[config.mk]
export PLATFORM = asap7
export DESIGN_NAME = fft_bitrev_reorder
export DESIGN_NICKNAME = d
export VERILOG_FILES = /design/src/rtl/fft_pkg.sv /design/src/rtl/fft_bitrev_reorder.sv
export SDC_FILE = /design/constraint.sdc
export NUM_CORES = 1
export LEC_CHECK = 0
export BUFFER_PORTS_ARGS = -buffer_cell BUFx2_ASAP7_75t_R
export CORE_ASPECT_RATIO = 0.75
export CORE_UTILIZATION = 56
export CORNER = TC
export DETAILED_ROUTE_END_ITERATION = 16
export GPL_TIMING_DRIVEN = 0
export MAX_ROUTING_LAYER = M5
export PLACE_DENSITY = 0.76
export RECOVER_POWER = 50
export SYNTH_ARGS = -nofsm -noshare
export SYNTH_HDL_FRONTEND = slang
export SYNTH_SLANG_ARGS = --single-unit
[constraint.sdc]
# times in ps, capacitances in fF
create_clock -name clk -period 320 [get_ports clk]
set_input_delay 48 -clock clk [delete_from_list [all_inputs] [get_ports clk]]
set_output_delay 48 -clock clk [all_outputs]
set_load 2 [all_outputs]
[src/rtl/fft_pkg.sv]
`default_nettype none
// +--------------------------------------------------------------------------+
// | fft_pkg                                                                  |
// | Shared constants, sample type, read-FSM states and index bit-reversal.   |
// | Revision: 1.0                                                            |
// +--------------------------------------------------------------------------+
package fft_pkg;

  localparam int DATA_WIDTH = 16;
  localparam int N_POINTS   = 8;
  localparam int LOG2_N     = $clog2(N_POINTS);

  typedef logic signed [DATA_WIDTH-1:0] sample_t;

  typedef enum logic {
    RD_IDLE = 1'b0,
    RD_READ = 1'b1
  } rd_state_e;

  // Reverses the low nbits of idx; bits above nbits come back as zero.
  function automatic logic [31:0] bitrev(input logic [31:0] idx, input int nbits);
    logic [31:0] r;
    r = '0;
    for (int b = 0; b < 32; b++) begin
      if (b < nbits) r[nbits-1-b] = idx[b];
    end
    return r;
  endfunction

endpackage
`default_nettype wire

[src/rtl/fft_bitrev_reorder.sv]
`default_nettype none
// +--------------------------------------------------------------------------+
// | fft_bitrev_reorder                                                       |
// | Ping-pong frame buffer re-emitting natural-order frames bit-reversed.    |
// | Revision: 1.0                                                            |
// +--------------------------------------------------------------------------+
module fft_bitrev_reorder #(
  parameter int DATA_WIDTH = 16,
  parameter int N_POINTS   = 8
) (
  input  logic                         clk,
  input  logic                         arst_n,
  input  logic                         en_in,
  input  logic signed [DATA_WIDTH-1:0] src_data_in,
  input  logic                         src_valid_in,
  input  logic                         src_sop_in,
  output logic signed [DATA_WIDTH-1:0] dst_data_out,
  output logic                         dst_valid_out,
  output logic                         dst_last_out
);
  import fft_pkg::bitrev;
  import fft_pkg::rd_state_e;
  import fft_pkg::RD_IDLE;
  import fft_pkg::RD_READ;

  localparam int                LOG2_N   = $clog2(N_POINTS);
  localparam logic [LOG2_N-1:0] LAST_IDX = LOG2_N'(N_POINTS - 1);
  localparam logic [LOG2_N-1:0] IDX_ONE  = LOG2_N'(1);

  logic signed [DATA_WIDTH-1:0] bank_q [2][N_POINTS];

  logic [LOG2_N-1:0]            wr_idx_q, wr_idx_d, wr_ptr;
  logic                         wr_bank_q, wr_bank_d;
  logic [LOG2_N-1:0]            rd_idx_q, rd_idx_d, rd_addr;
  logic                         rd_bank_q, rd_bank_d;
  rd_state_e                    state_q, state_d;
  logic signed [DATA_WIDTH-1:0] data_q, data_d;
  logic                         valid_q, valid_d;
  logic                         last_q, last_d;
  logic                         accept, complete, rd_last;

  always_comb begin
    accept    = en_in & src_valid_in;
    // A start-of-frame restarts the write bank at slot 0, dropping any partial frame.
    wr_ptr    = src_sop_in ? '0 : wr_idx_q;
    complete  = accept && (wr_ptr == LAST_IDX);
    rd_last   = (state_q == RD_READ) && (rd_idx_q == LAST_IDX);
    rd_addr   = LOG2_N'(bitrev(32'(rd_idx_q), LOG2_N));

    wr_idx_d  = wr_idx_q;
    wr_bank_d = wr_bank_q;
    rd_idx_d  = rd_idx_q;
    rd_bank_d = rd_bank_q;
    state_d   = state_q;
    data_d    = data_q;
    valid_d   = valid_q;
    last_d    = last_q;

    if (accept) begin
      wr_idx_d = wr_ptr + IDX_ONE;
      if (complete) wr_bank_d = ~wr_bank_q;
    end

    if (en_in) begin
      case (state_q)
        RD_IDLE: begin
          valid_d = 1'b0;
          last_d  = 1'b0;
          if (complete) state_d = RD_READ;
        end
        RD_READ: begin
          data_d   = bank_q[rd_bank_q][rd_addr];
          valid_d  = 1'b1;
          last_d   = rd_last;
          rd_idx_d = rd_idx_q + IDX_ONE;
          if (rd_last && !complete) state_d = RD_IDLE;
        end
        default: state_d = RD_IDLE;
      endcase
      // A completion always lands on an idle reader or on its final output.
      if (complete) begin
        rd_idx_d  = '0;
        rd_bank_d = wr_bank_q;
      end
    end
  end

  always_ff @(posedge clk or negedge arst_n) begin
    if (!arst_n) begin
      for (int b = 0; b < 2; b++) begin
        for (int i = 0; i < N_POINTS; i++) begin
          bank_q[b][i] <= '0;
        end
      end
      wr_idx_q  <= '0;
      wr_bank_q <= 1'b0;
      rd_idx_q  <= '0;
      rd_bank_q <= 1'b0;
      state_q   <= RD_IDLE;
      data_q    <= '0;
      valid_q   <= 1'b0;
      last_q    <= 1'b0;
    end else begin
      if (accept) bank_q[wr_bank_q][wr_ptr] <= src_data_in;
      wr_idx_q  <= wr_idx_d;
      wr_bank_q <= wr_bank_d;
      rd_idx_q  <= rd_idx_d;
      rd_bank_q <= rd_bank_d;
      state_q   <= state_d;
      data_q    <= data_d;
      valid_q   <= valid_d;
      last_q    <= last_d;
    end
  end

  assign dst_data_out  = data_q;
  assign dst_valid_out = valid_q;
  assign dst_last_out  = last_q;

endmodule
`default_nettype wire

; Word-level counts from Yosys, hierarchy flattened
; Cells that the tools add are included.
[op_classes]
add_sub_neg = 2
muxes = 19
n_lt_le_gt_ge = 6
reduce_logical = 11
eq_ne = 2
bitwise = 7
[op_table]
columns = cell, n
row1 = 128-bit two-way mux, 4
row2 = 256-bit bitwise mux, 1
row3 = 128-bit demux with 1-bit select, 1
row4 = 16-bit binary-select mux with 3-bit select, 1
row5 = 16-bit demux with 3-bit select, 1
row6 = 16-bit two-way mux, 3
row7 = 3-bit two-way mux, 3
row8 = 4-bit greater-or-equal comparator (second input constant), 2
row9 = 3-bit NOT with 4-bit output, 2
row10 = 2-bit AND reduction, 4
row11 = 3-bit by 1-bit adder with 3-bit output (second input constant), 2
row12 = 3-bit == test (second input constant), 2
row13 = 1-bit case mux with 2 select lines, 3
row14 = 1-bit logical AND, 5
row15 = 2-bit greater-or-equal comparator (second input constant), 2
row16 = 4-bit by 1-bit less-than comparator with 1-bit output (second input constant), 1
row17 = 1-bit NOT with 2-bit output, 2
row18 = 2-bit by 1-bit less-than comparator with 1-bit output (second input constant), 1
row19 = 1-bit two-way mux, 2
row20 = 1-bit NOT, 2
row21 = 2-bit nonzero test, 1
row22 = 1-bit bitwise AND, 1
row23 = 1-bit logical NOT, 1
[totals]
ff_bits = 283
wordCells = 71

; Depth between registers and ports, before layout
; Gate-level depths: netlist of run 1.
[depth]
depth_word = 9
depth_mapped = 9
depth_no_buf = 5

; Least setup slack after synthesis of run 1
; No wires, ideal clock.
[synth_timing]
path_type = reg2reg
startpoint = register wr_idx_q[0]
endpoint = register bank_q[10] (netlist name)
t_required_ps = 301.2
path_stages_with_launch = 10
n_path_buf = 4
arrival_ps = 267.8
slack_ps = 33.4
period_less_slack_ps = 286.6
cell_sequence = DFFASRHQNx1 > BUFx6f > OR2x2 > OR4x1 > BUFx6f > OR2x2 > BUFx6f > BUFx12f > NAND2x1 > OA21x2
[synth_between]
elab_chain_cells = 9
[synth_rtl]
columns = element, line_no
row1 = from (decl), fft_bitrev_reorder.sv:32  ; logic [LOG2_N-1:0] wr_idx_q, wr_idx_d, wr_ptr;
row2 = from (signal assigned), fft_bitrev_reorder.sv:105  ; wr_idx_q <= wr_idx_d;
row3 = 3-bit two-way mux (*), fft_bitrev_reorder.sv:45  ; wr_ptr = src_sop_in ? '0 : wr_idx_q;
row4 = 3-bit NOT with 4-bit output (not written as such) (*), fft_bitrev_reorder.sv:104  ; if (accept) bank_q[wr_bank_q][wr_ptr] <= src_data_in;
row5 = 4-bit greater-or-equal comparator (not written as such) or 4-bit by 1-bit less-than comparator with 1-bit output (tied branches), fft_bitrev_reorder.sv:104
row6 = 1-bit logical AND (not written as such), fft_bitrev_reorder.sv:104
row7 = 16-bit two-way mux (not written as such), fft_bitrev_reorder.sv:104
row8 = 16-bit demux with 3-bit select (*), fft_bitrev_reorder.sv:104
row9 = 128-bit two-way mux (not written as such) (*), fft_bitrev_reorder.sv:104
row10 = 128-bit demux with 1-bit select (*), fft_bitrev_reorder.sv:104
row11 = 256-bit bitwise mux (*), fft_bitrev_reorder.sv:104
row12 = "to (signal, indexed assignment)", fft_bitrev_reorder.sv:104
row13 = to (decl), fft_bitrev_reorder.sv:30  ; logic signed [DATA_WIDTH-1:0] bank_q [2][N_POINTS];
; Every way passes the cells marked *; elsewhere a longest branch is shown, timed or not.
; A chain may end at the register's enable or synchronous reset.

; Worst setup path in the final report of run 1
[layout_timing]
startpoint = register rd_bank_q
endpoint = register data_q[6] (netlist: dst_data_out[6])
[layout_between]
elab_chain_cells = 7
[layout_rtl]
columns = element, line_no
row1 = from (decl), fft_bitrev_reorder.sv:35  ; logic rd_bank_q, rd_bank_d;
row2 = from (signal assigned), fft_bitrev_reorder.sv:108  ; rd_bank_q <= rd_bank_d;
row3 = 1-bit NOT with 2-bit output (not written as such), fft_bitrev_reorder.sv:72  ; data_d = bank_q[rd_bank_q][rd_addr];
row4 = 128-bit two-way mux (not written as such) (3 in series), fft_bitrev_reorder.sv:72
row5 = 16-bit binary-select mux with 3-bit select, fft_bitrev_reorder.sv:72
row6 = 16-bit two-way mux (not written as such) (2 in series), fft_bitrev_reorder.sv:72
row7 = to (signal assigned), fft_bitrev_reorder.sv:110  ; data_q <= data_d;
row8 = to (decl), fft_bitrev_reorder.sv:37  ; logic signed [DATA_WIDTH-1:0] data_q, data_d;
; Every way passes these cells. The select of a mux whose other input is x is not followed.

==> impl_metrics.json, run 1 <==
{
  "synthDistinctLibCells": 30,
  "die_w_um": 24.64,
  "final_nets": 1879,
  "fin_util_pct": 64.45,
  "slew_violations": 172,
  "grt-ovfl-total": 0,
  "final.period_utilization_pct": 99.32,
  "cts_buffers": 16,
  "criticalPathCategory": "reg -> reg",
  "viasPerCell": 7.678,
  "die_area_um2": 467.7,
  "place.gp.congestion": 0.6742,
  "fin_crit_ps": 317.8,
  "ioPinCount": 39,
  "synth_most_common_cell": "NAND2x1",
  "tns_ps": 0,
  "clockBufferDepth": 3,
  "worstMarginPinSlew_ps": 482.5,
  "die_y_um": 18.98,
  "vias": 15294,
  "design_area_um2": 243.5,
  "slew_headroom_pct": -50.78,
  "timing.critical_path.arrival_ps": 383,
  "cp_max_fo": 10,
  "fin_hold_ws_ps": 13.64,
  "post_drt_wl_per_cell_um": 2.692,
  "place_area_um2": 235.4,
  "fin_skew_ps": 9.167,
  "portBuffers": 38,
  "diodes": 0,
  "crit_path_start_kind": "flip-flop",
  "clkLatencyLatePin_ps": 88,
  "synth.avg_cell_area_um2": 0.1449,
  "cellPowerDensity_nw_per_um2": 19820,
  "drive_gt1_share_pct": 33.14,
  "cp.required_ps": 385,
  "synth_top_area_share_pct": 49.83,
  "htree_levels": 1,
  "rsz0062_at_grt": "false",
  "leakage_nw": 184.0,
  "ys_ff_latch": 283,
  "place_inst": 1933,
  "clockRootBuffer": "BUFx8",
  "grt_pass1_wl_um": 7863,
  "synth_common_cells": "NAND2x1 (365), DFFASRHQNx1 (283), OA21x2 (248)",
  "synth_top_area_cell": "DFFASRHQNx1",
  "final-hold-violation-count": 0,
  "drtIter0Drc": 395,
  "min_path_type": "in -> reg",
  "ys_seq_area_share_pct": 49.83,
  "run_status": "complete, but fails checks",
  "async_flop_share_pct": 100.0,
  "ant_nets": 0,
  "max_freq_mhz": 3146,
  "core_area_um2": 377.9,
  "synthTopCellsByArea": "DFFASRHQNx1 (50%), NAND2x1 (15%), OA21x2 (12%)",
  "dr.pass1.iters": 4,
  "synth_ff_type": "DFFASRHQNx1",
  "violations": "max-slew violations",
  "grt_usage_pct": 17.75,
  "areaGrowthSynthToFinish_pct": 13.11,
  "drc": 0,
  "yosysWarnings": 1,
  "grt_max_degree": 98,
  "syn_inst": 1486,
  "vdd_drop_max_v": 0.007002,
  "setup_viol": 0,
  "clock_sink_count": 283,
  "final_cells": 1992,
  "drv_cap": 0,
  "rows": 62,
  "initial_utilization_pct": 56.98,
  "grt_pass1_vias": 13254,
  "cts_tree": "built",
  "routed_wl_um": 5363,
  "clk_pin_slew_ps": 17,
  "hpwl_um": 3820,
  "syn_area_um2": 215.3,
  "worst_setup_path_end_kind": "flip-flop"
}
-- placed cells by master, fill, tap and decap left out, types with 6 or more instances in the layout --
cell type,instances
AND2x2,19
AND2x4,10
AND4x1,14
AO21x1,89
AO21x2,10
BUFx16f,14
BUFx2,139
BUFx3,40
BUFx6f,12
DFFASRHQNx1,283
INVx1,120
NAND2x1,365
NOR2x1,36
OA211x2,97
OA21x2,248
OR2x2,6
OR3x1,25
OR4x1,18
TIEHIx1,283
-- what timing repair did --
item,in CTS,in global routing
endpoints found under the hold margin,102,11
setup buffers,1,10
endpoints found under the setup margin,61,27
resized for setup,7,15
pin swaps,0,1
hold buffers,17,2
gates cloned,0,1
-- cell families (layout without fill, tap and decap cells) --
kind of cell           after synthesis  count (layout)  share of synthesized area, %
other                                1             283                       0.02032
flip-flops                         283             283                         49.83
AND/OR/NAND/NOR                    501             502                         20.97
XOR/XNOR                             2               2                        0.1490
buffers and inverters              246             345                         7.395
AO/OA/AOI/OAI                      453             453                         21.63
-- sequential cells by signal (all words and copies together) (netlist names) --
signal and flops:
rd_bank_q 1, wr_bank_q 1, bank_q 256, dst_last_out 1, wr_idx_q 3, dst_valid_out 1
rd_idx_q 3, dst_data_out 16, state_q 1
-- report_power, final --
group          leakage (nW)  total (mW)  switching (mW)  internal [mW]
combinational           120        2.15            1.03           1.12
sequential             54.6        1.92           0.297           1.62
clock                  9.45       0.753           0.367          0.386
-- cell type report --
cell class,instances,area [um^2]
fillers,1973,134.3
flip-flops and latches,283,107.3
multi-input cells,957,92.19
tie cells,283,12.38
plain buffers,124,10.96
clock buffers,23,5.817
repair buffers,71,5.438
inverters,122,5.395
well taps,124,3.616
clock inverters,5,0.4374
-- worst paths after layout --
path / start / to / slack [ps] / depth (start not counted)
worst min register to register: dst_last_out / dst_last_out / 66 / 1
max in group asynchronous: arst_n / bank_q[206] / 28 / 5
worst min-delay path: src_valid_in / wr_idx_q[2] / 14 / 5
min in group asynchronous: arst_n / bank_q[132] / 49 / 4
worst max register to register: rd_bank_q / dst_data_out[6] / 2 / 7
worst max-delay path: rd_bank_q / dst_data_out[6] / 2 / 7
-- per-layer routing --
metal / vias up / wire [um] / GRT usage [%] / part of all wire (%)
M4: 68 / 917 / 5.036 / 17
M2: 8651 / 1806 / 33.45 / 34
M5: 0 / 79 / 1.413 / 1.5
M7: - / 0 / - / 0
M1: 5338 / - / - / -
M6: 0 / 0 / - / 0
M3: 1237 / 2560 / 26.98 / 48
-- worst max-delay path, stage by stage, from the launching register on --
cell	delay [ps]
DFFASRHQNx1	77
BUFx6f	33
BUFx3	33
BUFx6f	30
NAND2x1	17
AO21x1	23
AND4x1	46
OA21x2	30
-- through the flow --
stage               total power [mW]  setup WS (ps)
finish                         4.827          2.184
global route                   4.949          1.138
CTS                            4.777         0.2260
detailed placement             4.023         -22.32
global placement               4.010         -250.8
floorplan                      3.650          33.42
(Power assumes the default switching activity.)
==> run 2, diff against run 1 <==
Settings changed: CTS_BUF_LIST set to BUFx16f_ASAP7_75t_R.
==> run 2 against run 1 <==
  * Via count decreased by 1.2%
  * First-iteration DRC count decreased by 8.9%
  * Sequential share of layout area increased by 0.23 points
  * Highest routed layer unchanged
  * The run still ends with max-slew violations unresolved
  * Non-clock buffer count decreased by 20
  * Die area unchanged
  * Global-route usage about the same
==> impl_metrics.json, run 2 (same netlist as run 1, synthesis figures left out) <==
{
  "worst_setup_path_end_kind": "flip-flop",
  "final-hold-violation-count": 0,
  "criticalPathCategory": "reg -> reg",
  "vdd_drop_max_v": 0.006569,
  "post_drt_wl_per_cell_um": 2.702,
  "htree_levels": 1,
  "grt_pass1_wl_um": 7842,
  "cp_max_fo": 10,
  "layout_common_cells": "NAND2x1 (365), DFFASRHQNx1 (283), TIEHIx1 (283), OA21x2 (248), INVx1 (123)",
  "final_cells": 1972,
  "r2r-start": "rd_bank_q",
  "vias": 15103,
  "clk_pin_slew_ps": 23,
  "largest_reg_flops": 256,
  "place_area_um2": 235.4,
  "dr.pass1.iters": 4,
  "cts_buffers": 16,
  "clkLatencyLatePin_ps": 73,
  "viasPerCell": 7.659,
  "rows": 62,
  "grt_usage_pct": 17.71,
  "min_from": "src_data_in[11]",
  "grt_pass1_vias": 13143,
  "r2r_end": "dst_data_out[7]",
  "final.period_utilization_pct": 99.37,
  "slew_headroom_pct": -10.67,
  "areaGrowthSynthToFinish_pct": 12.52,
  "timing.critical_path.arrival_ps": 369,
  "tns_ps": 0,
  "clock_sink_count": 283,
  "dp_slack_ps": -22.32,
  "totalPowerFinal_mw": 4.814,
  "violations": "max-slew violations",
  "rsz0062_at_grt": "false",
  "min_path_type": "in -> reg",
  "cellPowerDensity_nw_per_um2": 19870,
  "fin_ws_ps": 2.023,
  "reg2regPathDepth": 7,
  "clockRootBuffer": "BUFx16f",
  "grt-ovfl-total": 0,
  "hold_end": "bank_q[219]",
  "hpwl_um": 3820,
  "ant_nets": 0,
  "max_freq_mhz": 3145,
  "initial_utilization_pct": 56.98,
  "clockBufferDepth": 3,
  "place.gp.congestion": 0.6742,
  "grt_max_degree": 98,
  "fin_crit_ps": 318.0,
  "reg2reg_slack_ps": 2,
  "fin_hold_ws_ps": 11.23,
  "run_status": "complete, but fails checks",
  "drtIter0Drc": 360,
  "ioPinCount": 39,
  "fin_skew_ps": 8.540,
  "worstMarginPinSlew_ps": 354.1,
  "final_nets": 1859,
  "slew_violations": 133,
  "core_area_um2": 377.9,
  "die_area_um2": 467.7,
  "crit_path_start_kind": "flip-flop",
  "drive_gt1_share_pct": 32.31,
  "fin_util_pct": 64.11,
  "routed_wl_um": 5329,
  "leakage_nw": 182.7,
  "cp.required_ps": 371,
  "drv_cap": 0,
  "design_area_um2": 242.2,
  "place_inst": 1933,
  "layout_commonest_cell": "NAND2x1",
  "setup_viol": 0,
  "drc": 0,
  "worstHoldPathCells": 2,
  "die_w_um": 24.64,
  "diodes": 0,
  "max_flop_register": "bank_q",
  "die_y_um": 18.98,
  "cts_tree": "built",
  "portBuffers": 38
}
-- run 2: changes by cell type in the layout (fill, tap and decap cells not counted), sizes merged --
cell / change
BUF: -26
INV: +6
-- run 2: what timing repair did --
item / CTS / global route
hold buffers: 3 / 0
cloned: 0 / 1
setup buffers: 1 / 6
pin swaps: 0 / 1
gates resized for setup: 7 / 14
hold endpoints to repair: 47 / 0
setup endpoints to repair: 56 / 22
-- run 2: where the power goes --
group	internal [mW]	total (mW)	switching, mW
combinational	1.12	2.14	1.03
sequential	1.62	1.92	0.296
clock	0.379	0.752	0.373
-- run 2: worst max path at each step --
stage                startpoint               to  slack (ps)  cells after the start
global placement         arst_n       bank_q[72]        -251                      1
detailed placement    rd_bank_q  dst_data_out[6]         -22                      7
floorplan           wr_idx_q[0]       bank_q[10]          33                      9
finish                rd_bank_q  dst_data_out[7]           2                      7
CTS                   rd_bank_q  dst_data_out[8]         0.9                      7
global route        wr_idx_q[1]       bank_q[14]         0.3                      9
-- run 2: layout make-up --
class	instances	area [um^2]
Fill cell	1976	135.6
Sequential cell	283	107.3
Multi-Input combinational cell	957	92.20
Tie cell	283	12.38
Buffer	124	10.92
Clock buffer	17	5.453
Inverter	122	5.395
Timing Repair Buffer	51	4.257
Tap cell	124	3.616
Clock inverter	11	0.7436
-- run 2: layer usage --
| layer | part of all wire, % | global-route usage [%] | vias up | wire, um |
|---|---|---|---|---|
| M1 | - | - | 5298 | - |
| M6 | 0 | - | 0 | 0 |
| M2 | 33 | 33.24 | 8500 | 1770 |
| M7 | 0 | - | - | 0 |
| M4 | 17 | 5.167 | 78 | 932 |
| M5 | 1.7 | 1.448 | 0 | 88 |
| M3 | 48 | 26.91 | 1227 | 2538 |
-- run 2: worst max-delay path, stage by stage, from the launching register on --
cell	delay [ps]
DFFASRHQNx1	76
BUFx6f	32
BUFx3	33
BUFx4f	34
NAND2x1	18
AO21x1	19
AND4x1	45
OA21x2	31
